`config.mk`:
```
export PLATFORM = asap7
export DESIGN_NAME = rng_health_monitor
export DESIGN_NICKNAME = d
export VERILOG_FILES = /design/src/rtl/rng_health_monitor.sv
export SDC_FILE = /design/constraint.sdc
export NUM_CORES = 1
export LEC_CHECK = 0
export BUFFER_PORTS_ARGS = -buffer_cell BUFx4_ASAP7_75t_R
export CAP_MARGIN = 40
export CORE_UTILIZATION = 44
export CORNER = BC
export DETAILED_ROUTE_END_ITERATION = 10
export GPL_TIMING_DRIVEN = 0
export PLACE_DENSITY_LB_ADDON = 0.08
export SLEW_MARGIN = 20
export SYNTH_ARGS = -nofsm -noshare
export SYNTH_HDL_FRONTEND = slang
export SYNTH_SLANG_ARGS = --single-unit
```
`constraint.sdc`:
```
# times in ps, capacitances in fF
create_clock -name clk -period 370 [get_ports clk]
set_clock_uncertainty 20 [all_clocks]
set_input_delay 37 -clock clk [delete_from_list [all_inputs] [get_ports clk]]
set_output_delay 37 -clock clk [all_outputs]
set_load 0.5 [all_outputs]
```
`src/rtl/rng_health_monitor.sv`:
```
// Online health monitor for a raw ring-oscillator entropy bit: repetition-count
// and adaptive-proportion tests gate a STARTUP/RUN/FAIL state machine.
module rng_health_monitor #(
  parameter int RCT_CUTOFF      = 32,
  parameter int APT_WINDOW      = 512,
  parameter int APT_CUTOFF      = 410,
  parameter int STARTUP_SAMPLES = 1024
) (
  input  logic clk,
  input  logic reset,
  input  logic raw_in,
  input  logic sample_en,
  input  logic fail_clear,
  output logic bit_out,
  output logic bit_valid,
  output logic health_ok,
  output logic rct_fail,
  output logic apt_fail
);

  localparam int RCT_W = $clog2(RCT_CUTOFF + 1);
  localparam int APT_W = $clog2(APT_CUTOFF + 1);
  localparam int POS_W = $clog2(APT_WINDOW + 1);
  localparam int SU_W  = $clog2(STARTUP_SAMPLES + 1);

  localparam logic [RCT_W-1:0] RCT_MAX  = RCT_W'(RCT_CUTOFF);
  localparam logic [APT_W-1:0] APT_MAX  = APT_W'(APT_CUTOFF);
  localparam logic [POS_W-1:0] POS_LAST = POS_W'(APT_WINDOW - 1);
  localparam logic [SU_W-1:0]  SU_DONE  = SU_W'(STARTUP_SAMPLES);

  typedef enum logic [1:0] {
    ST_STARTUP = 2'd0,
    ST_RUN     = 2'd1,
    ST_FAIL    = 2'd2
  } state_t;

  state_t r_state;
  state_t w_state_next;

  logic r_sync1;
  logic r_sync2;

  logic [RCT_W-1:0] r_rct_run;
  logic [RCT_W-1:0] w_rct_run_next;
  logic             r_rct_prev;

  logic [POS_W-1:0] r_apt_pos;
  logic [POS_W-1:0] w_apt_pos_next;
  logic [APT_W-1:0] r_apt_cnt;
  logic [APT_W-1:0] w_apt_cnt_next;
  logic             r_apt_ref;
  logic             w_apt_ref_next;

  logic [SU_W-1:0]  r_su_cnt;
  logic [SU_W-1:0]  w_su_cnt_next;

  logic r_rct_fail;
  logic r_apt_fail;
  logic r_bit_out;
  logic r_bit_valid;

  logic w_sample;
  logic w_take;
  logic w_clear;
  logic w_rct_hit;
  logic w_apt_hit;
  logic w_fail;
  logic w_su_done;
  logic w_emit;

  // Two-flop synchronizer: raw_in is asynchronous to clk.
  always_ff @(posedge clk) begin
    if (reset) begin
      r_sync1 <= 1'b0;
      r_sync2 <= 1'b0;
    end else begin
      r_sync1 <= raw_in;
      r_sync2 <= r_sync1;
    end
  end

  assign w_sample = r_sync2;
  assign w_take   = sample_en && (r_state != ST_FAIL);
  assign w_clear  = fail_clear && (r_state == ST_FAIL);

  // A zero run length marks the first sample since restart.
  always_comb begin
    w_rct_run_next = r_rct_run;
    if ((r_rct_run == '0) || (w_sample != r_rct_prev)) begin
      w_rct_run_next = RCT_W'(1);
    end else if (r_rct_run != RCT_MAX) begin
      w_rct_run_next = r_rct_run + RCT_W'(1);
    end
  end

  assign w_rct_hit = w_take && (w_rct_run_next == RCT_MAX);

  always_comb begin
    w_apt_cnt_next = r_apt_cnt;
    w_apt_ref_next = r_apt_ref;
    if (r_apt_pos == '0) begin
      w_apt_ref_next = w_sample;
      w_apt_cnt_next = APT_W'(1);
    end else if ((w_sample == r_apt_ref) && (r_apt_cnt != APT_MAX)) begin
      w_apt_cnt_next = r_apt_cnt + APT_W'(1);
    end
  end

  assign w_apt_pos_next = (r_apt_pos == POS_LAST) ? '0 : r_apt_pos + POS_W'(1);
  assign w_apt_hit      = w_take && (w_apt_cnt_next == APT_MAX);

  assign w_fail        = w_rct_hit || w_apt_hit;
  assign w_su_cnt_next = r_su_cnt + SU_W'(1);
  assign w_su_done     = (r_state == ST_STARTUP) && w_take && !w_fail &&
                         (w_su_cnt_next == SU_DONE);
  assign w_emit        = (r_state == ST_RUN) && w_take && !w_fail;

  always_ff @(posedge clk) begin
    if (reset) begin
      r_state <= ST_STARTUP;
    end else begin
      r_state <= w_state_next;
    end
  end

  always_comb begin
    w_state_next = r_state;
    case (r_state)
      ST_STARTUP: begin
        if (w_fail) begin
          w_state_next = ST_FAIL;
        end else if (w_su_done) begin
          w_state_next = ST_RUN;
        end
      end
      ST_RUN: begin
        if (w_fail) begin
          w_state_next = ST_FAIL;
        end
      end
      ST_FAIL: begin
        if (fail_clear) begin
          w_state_next = ST_STARTUP;
        end
      end
      default: w_state_next = ST_STARTUP;
    endcase
  end

  always_comb begin
    health_ok = 1'b0;
    if (r_state == ST_RUN) begin
      health_ok = 1'b1;
    end
  end

  // Test counters and sticky flags; fail_clear wipes them like a reset.
  always_ff @(posedge clk) begin
    if (reset || w_clear) begin
      r_rct_run  <= '0;
      r_rct_prev <= 1'b0;
      r_apt_pos  <= '0;
      r_apt_cnt  <= '0;
      r_apt_ref  <= 1'b0;
      r_su_cnt   <= '0;
      r_rct_fail <= 1'b0;
      r_apt_fail <= 1'b0;
    end else begin
      if (w_take) begin
        r_rct_run  <= w_rct_run_next;
        r_rct_prev <= w_sample;
        r_apt_pos  <= w_apt_pos_next;
        r_apt_cnt  <= w_apt_cnt_next;
        r_apt_ref  <= w_apt_ref_next;
        if (r_state == ST_STARTUP) begin
          r_su_cnt <= w_su_cnt_next;
        end
      end
      r_rct_fail <= r_rct_fail | w_rct_hit;
      r_apt_fail <= r_apt_fail | w_apt_hit;
    end
  end

  always_ff @(posedge clk) begin
    if (reset) begin
      r_bit_out   <= 1'b0;
      r_bit_valid <= 1'b0;
    end else begin
      r_bit_valid <= w_emit;
      if (w_emit) begin
        r_bit_out <= w_sample;
      end
    end
  end

  assign bit_out   = r_bit_out;
  assign bit_valid = r_bit_valid;
  assign rct_fail  = r_rct_fail;
  assign apt_fail  = r_apt_fail;

endmodule

```
==> metrics.txt, run 1 <==
outcome=completed; arrival time at the worst endpoint=around 290 ps; Crit-path slowest cell=DFFHQNx1_ASAP7_75t_R; synthesis-stage register bit count=between 40 and 50; worst hold-check path type=in2reg; sequential-to-total area share from yosys stat=0.395; average wire per standard cell=1.62 um; register area=13.4 um^2; antenna violation net count after detailed routing=0; final setup violation count=0; RSZ-0062 raised after global routing=false; startpoint of the most critical hold path=sample_en; number of antenna repair diodes=0; cell accounting for the most synthesized area=DFFHQNx1_ASAP7_75t_R; first-pass GRT wire length=956 um; post-synthesis share of cell area spent on xor and xnor gates=0.0523; number of input and output port buffers inserted=8; final design area excluding fillers=about 38 um^2; Global Route Usage Sum=0.0643; overflow left after global routing=0; post-layout utilization of the core=0.500; deepest clock path buffer count=2; max-slew violation count=0; Resized cells post-CTS=0; post-layout worst setup margin=92.3 ps; setup repair bufs after CTS=0; startpoint kind of the worst setup timing path=flop; highest fanout seen on the critical path=10; cts-stage hold buffer count=4; Max Freq=around 3600 MHz; total negative slack for setup checks=0 ps; slowest cell delay on critical path=just under 60 ps; average instance area after synthesis=0.130 um^2; via count of the first global-routing pass=around 2200; number of vias in the routed layout=~2300; die outline height=10.8 um; count of maximum capacitance violations=0; post-synthesis adder-cell area fraction=0; ordered list of cells on the worst path=INVx2, AO21x1, BUFx3, OR5x1, OR3x1, OR3x1, XOR2x2, AND2x4; fin nets=between 200 and 300; worst-case vdd ir drop=between 2000 and 2500 uV; power density relative to cell area=between 8000 and 9000 mW/mm^2; combinational family with the most area after synthesis=simple AND/OR/NAND/NOR gates; source-to-sink clock delay at the later pin of the worst-skew pair=a little over 40 ps; Crit Path Class=reg2reg; Yosys Warn Count=1; worst path required time=approximately 380 ps; startpoint of the worst register-to-register path=r_state[1]; number of placement rows=32; overall routed net length=roughly 560 um; mapped cell area=~34 um^2; synth-to-layout area growth=11.2%; critical path buffer and inverter count=2; hold violation total from the final report=0; number of design-rule violations left by the first detailed-router iteration=between 50 and 60; DR vias/cell=6.61; fraction of the mapped netlist area in compound gates=0.165; actual slew at the worst max-slew pin=46.8 ps; placed cell areas=~37 um^2; Worst slew margin=0.854; dpl hpwl=between 400 and 500 um; leakage power total=between 20 and 25 nW; critical path startpoint=r_state[1]; minimum clock period after layout=around 280 ps; share of final-layout standard cells stronger than drive strength 1=0.326; kind of cell adding the most delay to the critical path=simple AND/OR/NAND/NOR gates; area of the multi-input gates=18.5 um^2; Simple-Gate Fraction of Synth Area=0.326; Top cell by count, worst path=OR3x1_ASAP7_75t_R; initial standard-cell utilization of the core=0.450; most frequently used flop master after synthesis=DFFHQNx1_ASAP7_75t_R; pin count of the biggest net entering global routing=15; Top Ports=10; Die Footprint=~120 um^2; number of levels the H-tree was split into=2; placer's final routability congestion estimate=a little under 0.6; most frequently used cell type in the post-synthesis netlist=DFFHQNx1_ASAP7_75t_R; endpoint type of the worst setup path=flop; final critical-path share of the clock period=0.751; drc violations=0; clock tree from TritonCTS=done; total of fill cells in the finished design=433; distinct cell type count of the synthesized netlist=34; number of instances in the synthesized netlist=roughly 260; Root Buffer=BUFx2_ASAP7_75t_R; fraction of post-synthesis cell area in the top cell type by area=0.395; TritonRoute pass-1 iters=4; Core Area=75.6 um^2; Clock Sink Count=46; clock buffer count from CTS=5; clock slew at the register clock pins of the worst setup and hold paths=approximately 32 ps; net count of the mapped netlist=roughly 270; die width=10.8 um; Post-synth top cells=46 x DFFHQNx1_ASAP7_75t_R, 23 x INVx1_ASAP7_75t_R, 20 x AND3x1_ASAP7_75t_R; leading post-synthesis cells by cell area=DFFHQNx1_ASAP7_75t_R 39%, AND3x1_ASAP7_75t_R 5.1%, NAND2x1_ASAP7_75t_R 4.6%; placement-stage worst setup slack=a little under 90 ps; share of flip-flops with an asynchronous set or reset=0
==> per-layer routing <==
metal | vias to the layer above | wire (um) | global-route usage
M7 | - | 0 | 0
M6 | 0 | 0 | 0
M5 | 0 | 11 | 0.0152
M4 | 18 | 32 | 0.0175
M3 | 93 | 274 | 0.123
M2 | 1229 | 242 | 0.157
M1 | 947 | - | -
==> cell type report <==
| type | instances | area share |
|---|---|---|
| tap | 64 | 0.0493 |
| buffer | 12 | 0.0274 |
| multi-input combinational | 179 | 0.489 |
| sequential | 46 | 0.355 |
| inverter | 24 | 0.0281 |
| timing repair buffer | 13 | 0.0312 |
| clock inverter | 1 | 0.00270 |
| clock buffer | 7 | 0.0177 |
==> flip-flops by register name, summed over array words and instances, names as in the netlist <==
| signal | count |
|---|---|
| bit_out | 1 |
| rct_fail | 1 |
| r_state | 2 |
| r_su_cnt | 11 |
| bit_valid | 1 |
| r_apt_pos | 10 |
| r_apt_cnt | 9 |
| r_apt_ref | 1 |
| r_rct_run | 6 |
| r_sync1 | 1 |
| r_sync2 | 1 |
| apt_fail | 1 |
| r_rct_prev | 1 |
==> report_power, final <==
part / switching [W] / internal [W]
Clock: 0.0000641 / 0.0000428
Sequential: 0.00000333 / 0.000190
Combinational: 0.0000211 / 0.0000169
==> final timing paths <==
kind / to / slack (ps) / cells past startpoint
worst max-delay path: r_apt_pos[8] / 92 / 8
worst min-delay path: bit_valid / 8 / 4
worst max register to register: r_apt_pos[8] / 92 / 8
worst min register to register: r_sync2 / 15 / 1
==> tightest hold or removal path, delay by kind of cell <==
family	cells	cell delay (ps)
and+or+nand+nor	2	20
buffers and inverters	2	26
==> cell usage in the layout, fill, tap and decap left out, drive strengths merged, types with 7 or more instances in the layout <==
cell type   n
DFFHQN     46
BUF        32
INV        25
AND3       20
NAND2      18
OR3        18
OA21       15
AND2       13
AND4       12
AO21       11
OR2        10
NOR2       10
OR4        10
XOR2        8
AOI21       7
==> logic make-up after synthesis <==
family	after synthesis
buffers and inverters	36
DFF	46
xor gates and xnor gates	11
and+or+nand+nor	118
AOI/OAI and AO/OA	50
==> through the flow <==
stage / hold slack (ps) / power [W] / instances
6_report: 8.35 / 0.000339 / 346
3_5_place_dp: 13.4 / 0.000238 / 333
3_3_place_gp: 13.0 / 0.000238 / 333
4_1_cts: 1.35 / 0.000341 / 345
2_1_floorplan: 12.7 / 0.000232 / 261
5_1_grt: 9.11 / 0.000347 / 346
Note: power is estimated with default switching activity, not from simulation.
==> inputs of run 2 (changes only) <==
clock period = 270 ps   (was 370 ps; I/O delays follow)
==> metrics.txt, run 2 (synthesized netlist as in run 1, its figures left out) <==
highest fanout seen on the critical path=6; overflow left after global routing=0; leading registers by flop count=r_su_cnt: 11 flops, r_apt_pos: 10 flops, r_apt_cnt: 9 flops; most common cell after layout, fill and taps aside=DFFHQNx1_ASAP7_75t_R; max-slew violation count=0; share of final-layout standard cells stronger than drive strength 1=0.355; clock buffer count from CTS=5; overall routed net length=roughly 560 um; worst hold-check path type=in2reg; placement-stage worst setup slack=-7.88 ps; clock tree from TritonCTS=done; average wire per standard cell=approximately 1.6 um; count of maximum capacitance violations=0; worst-case vdd ir drop=3030 uV; initial standard-cell utilization of the core=0.450; number of levels the H-tree was split into=2; dpl cells=333; Design Power=0.000468 W; largest register by flop count=r_su_cnt; Crit Path Class=reg2reg; source-to-sink clock delay at the later pin of the worst-skew pair=42 ps; actual slew at the worst max-slew pin=46.7 ps; commonest non-fill, non-tap cells in the layout=42 x DFFHQNx1_ASAP7_75t_R, 23 x INVx1_ASAP7_75t_R, 22 x BUFx2_ASAP7_75t_R; Max Freq=3760 MHz; pin count of the biggest net entering global routing=15; number of antenna repair diodes=0; final critical-path share of the clock period=0.985; TritonRoute pass-1 iters=4; Clock Sink Count=between 40 and 50; clock slew at the register clock pins of the worst setup and hold paths=around 33 ps; minimum clock period after layout=between 200 and 300 ps; die outline height=around 11 um; Die Footprint=roughly 120 um^2; leakage power total=24.5 nW; post-layout worst setup margin=slightly below 4 ps; Core Area=about 76 um^2; Top Ports=10; RSZ-0062 raised after global routing=false; hold violation total from the final report=0; total negative slack for setup checks=0 ps; power density relative to cell area=about 12000 mW/mm^2; placer's final routability congestion estimate=around 0.58; endpoint type of the worst setup path=flop; deepest clock path buffer count=2; fin nets=between 200 and 300; number of placement rows=32; ordered list of cells on the worst path=XOR2x2, OR3x2, XNOR2x2, AND5x1, AND4x2, OR2x2, OA211x2; arrival time at the worst endpoint=283 ps; worst path required time=around 290 ps; number of design-rule violations left by the first detailed-router iteration=between 50 and 60; Worst slew margin=0.854; DR vias/cell=approximately 6.5; outcome=completed; number of input and output port buffers inserted=8; final setup violation count=0; flip-flop count of the largest register, all copies and words added=11; synth-to-layout area growth=13.6%; Crit-path slowest cell=DFFHQNx2_ASAP7_75t_R; dpl hpwl=402 um; first-pass GRT wire length=about 950 um; die width=~11 um; Global Route Usage Sum=0.0641; drc violations=0; final standard cell count with taps included and fillers excluded=approximately 350; Root Buffer=BUFx2_ASAP7_75t_R; via count of the first global-routing pass=~2200; slowest cell delay on critical path=around 56 ps; startpoint kind of the worst setup timing path=flop; number of vias in the routed layout=2305; antenna violation net count after detailed routing=0
[run 2: metal layers]
metal  part of all wire  track usage  wire length, um
M3                 0.48        0.124              273
M7                    0            0                0
M2                 0.43        0.156              244
M5                0.018       0.0152               10
M6                    0            0                0
M4                0.062       0.0175               35
[run 2: stage by stage]
| stage | hold WS, ps | instance area (um^2) | util |
|---|---|---|---|
| 6_report | 7.42 | 38.6 | 0.511 |
| 3_5_place_dp | 13.4 | 36.7 | 0.485 |
| 3_3_place_gp | 13.0 | 36.7 | 0.485 |
| 2_1_floorplan | 9.15 | 34.0 | - |
| 5_1_grt | 6.46 | 38.6 | 0.511 |
| 4_1_cts | 1.26 | 38.0 | 0.503 |
[run 2: area by class of cell]
class	instances	area (um^2)
tap	64	1.87
inverter	24	1.06
timing repair buffer	20	1.76
buffer	12	1.04
fill	436	36.9
clock inverter	1	0.102
clock buffer	7	0.671
multi-input combinational	180	18.7
sequential	46	13.5
[run 2: worst paths after layout]
| path | from | to | slack (ps) | depth (start not counted) |
|---|---|---|---|---|
| setup reg to reg | r_sync2 | r_state[1] | 4 | 7 |
| setup / recovery | r_sync2 | r_state[1] | 4 | 7 |
| hold / removal | fail_clear | r_rct_prev | 7 | 3 |
| hold reg to reg | r_sync1 | r_sync2 | 14 | 1 |
[run 2: where the power goes]
group          leakage [nW]  switching, W  internal, W
sequential             7.72    0.00000469     0.000261
clock                 0.571     0.0000878    0.0000587
combinational          16.2     0.0000296    0.0000256
total                  24.5      0.000122     0.000345
[run 2: worst max-delay path: cells and delay by family (launching register included)]
kind             cells  cell delay [ps]
AND/OR/NAND/NOR      4              109
flip-flops           1               56
XOR/XNOR             2               55
AO/OA/AOI/OAI        1               19
[run 2: timing repair]
item,CTS,global route
endpoints found under the setup margin,2,3
hold endpoints to repair,5,1
hold buffers,6,1
setup buffers,1,4
pin swaps,0,3
cloned,0,1
gates resized for setup,2,2
==> inputs of run 3 (changes only) <==
CORE_MARGIN = 3   (was unset)
CTS_BUF_LIST = BUFx2_ASAP7_75t_R   (was unset)
CTS_CLUSTER_SIZE = 14   (was unset)
==> metrics.txt, run 3 (synthesized netlist as in run 1, its figures left out) <==
antenna violation net count after detailed routing=0; final standard cell count with taps included and fillers excluded=351; hold violation total from the final report=0; clock slew at the register clock pins of the worst setup and hold paths=~31 ps; minimum clock period after layout=approximately 260 ps; most common cell after layout, fill and taps aside=DFFHQNx1_ASAP7_75t_R; pin count of the biggest net entering global routing=14; average wire per standard cell=around 1.7 um; Max Freq=3780 MHz; placer's final routability congestion estimate=around 0.56; first-pass GRT wire length=977 um; startpoint kind of the worst setup timing path=flop; DR vias/cell=6.60; post-layout utilization of the core=0.523; arrival time at the worst endpoint=between 200 and 300 ps; setup slack, reg-to-reg=6 ps; highest fanout seen on the critical path=6; clock tree from TritonCTS=done; number of vias in the routed layout=2316; share of final-layout standard cells stronger than drive strength 1=0.356; ordered list of cells on the worst path=XOR2x2, BUFx6f, NOR3x1, XNOR2x1, AND5x1, AND4x2, OR2x2, OA211x2; number of input and output port buffers inserted=8; leakage power total=roughly 24 nW; number of design-rule violations left by the first detailed-router iteration=approximately 60; outcome=completed; Crit Path Class=reg2reg; max-slew violation count=0; dpl cells=between 300 and 400; Core Area=about 73 um^2; Root Buffer=BUFx2_ASAP7_75t_R; count of maximum capacitance violations=0; source-to-sink clock delay at the later pin of the worst-skew pair=between 40 and 50 ps; worst hold-check path type=in2reg; number of antenna repair diodes=0; Crit-path slowest cell=DFFHQNx2_ASAP7_75t_R; via count of the first global-routing pass=~2200; flip-flop count of the largest register, all copies and words added=11; placed cell areas=36.6 um^2; kind of cell adding the most delay to the critical path=simple AND/OR/NAND/NOR gates; initial standard-cell utilization of the core=0.464; fin nets=between 200 and 300; drc violations=0; endpoint type of the worst setup path=flop; critical path buffer and inverter count=1; clock buffer count from CTS=5; final setup violation count=0; Worst slew margin=0.853; deepest clock path buffer count=2; slowest cell delay on critical path=approximately 53 ps; largest register by flop count=r_su_cnt; total negative slack for setup checks=0 ps; overflow left after global routing=0; synth-to-layout area growth=12.6%; dpl hpwl=just over 400 um; RSZ-0062 raised after global routing=true; worst-case vdd ir drop=between 2000 and 2500 uV; TritonRoute pass-1 iters=4; power density relative to cell area=between 10000 and 15000 mW/mm^2; actual slew at the worst max-slew pin=between 40 and 50 ps; number of placement rows=31; Top Ports=10; commonest non-fill, non-tap cells in the layout=42 x DFFHQNx1_ASAP7_75t_R, 23 x INVx1_ASAP7_75t_R, 20 x BUFx2_ASAP7_75t_R, 20 x AND3x1_ASAP7_75t_R, 18 x NAND2x1_ASAP7_75t_R; worst path required time=approximately 290 ps; number of levels the H-tree was split into=2; Die Footprint=approximately 220 um^2; final critical-path share of the clock period=0.980; final design area excluding fillers=between 30 and 40 um^2; leading registers by flop count=r_su_cnt: 11 flops, r_apt_pos: 10 flops, r_apt_cnt: 9 flops; die outline height=about 15 um; overall routed net length=between 500 and 600 um; Clock Sink Count=46; die width=between 10 and 15 um; Global Route Usage Sum=0.0338
[run 3: per-layer routing]
layer / GRT usage / routed length, um / vias up / part of all wire
M2: 0.0723 / 239 / 1254 / 0.40
M6: 0 / 0 / 0 / 0
M4: 0.0119 / 34 / 22 / 0.057
M5: 0.0104 / 18 / 0 / 0.030
M7: 0 / 0 / - / 0
M3: 0.0687 / 300 / 78 / 0.51
M1: - / - / 962 / -
[run 3: worst register-to-register path, delay by kind of cell (launching register included)]
| kind | cells | stage delay (ps) |
|---|---|---|
| buf+inv | 1 | 16 |
| simple gates | 4 | 99 |
| flops | 1 | 53 |
| xor+xnor | 2 | 52 |
| compound gates | 1 | 19 |
[run 3: final timing paths]
kind,startpoint,to,depth (start not counted)
worst max-delay path,r_sync2,r_state[1],8
worst min register to register,r_sync1,r_sync2,1
worst min-delay path,reset,bit_valid,4
worst max register to register,r_sync2,r_state[1],8
[run 3: area by class of cell]
cell class / instances / area [um^2]
Sequential cell: 46 / 13.5
Tap cell: 62 / 1.81
Buffer: 12 / 1.04
Clock inverter: 2 / 0.131
Multi-Input combinational cell: 179 / 18.5
Fill cell: 427 / 34.9
Timing Repair Buffer: 21 / 1.92
Inverter: 24 / 1.06
Clock buffer: 5 / 0.365
[run 3: timing repair]
item / in CTS / in global routing
hold buffers: 6 / 0
setup buffers: 1 / 6
setup endpoints to repair: 2 / 3
pin swaps: 0 / 3
hold endpoints to repair: 5 / 0
resized for setup: 2 / 3
[run 3: power breakdown]
part           total [W]  switching, W  internal, W
sequential      0.000265    0.00000451     0.000261
combinational  0.0000566     0.0000300    0.0000266
clock           0.000113     0.0000839    0.0000288
[run 3: per-stage QoR]
step           worst slack (ps)  hold slack, ps  power, W
2_1_floorplan              3.19            9.15  0.000318
3_3_place_gp              -8.56            13.0  0.000326
3_5_place_dp              -8.88            13.4  0.000326
4_1_cts                    2.07            1.97  0.000433
5_1_grt                   -1.74            2.76  0.000447
6_report                   5.50            3.35  0.000435
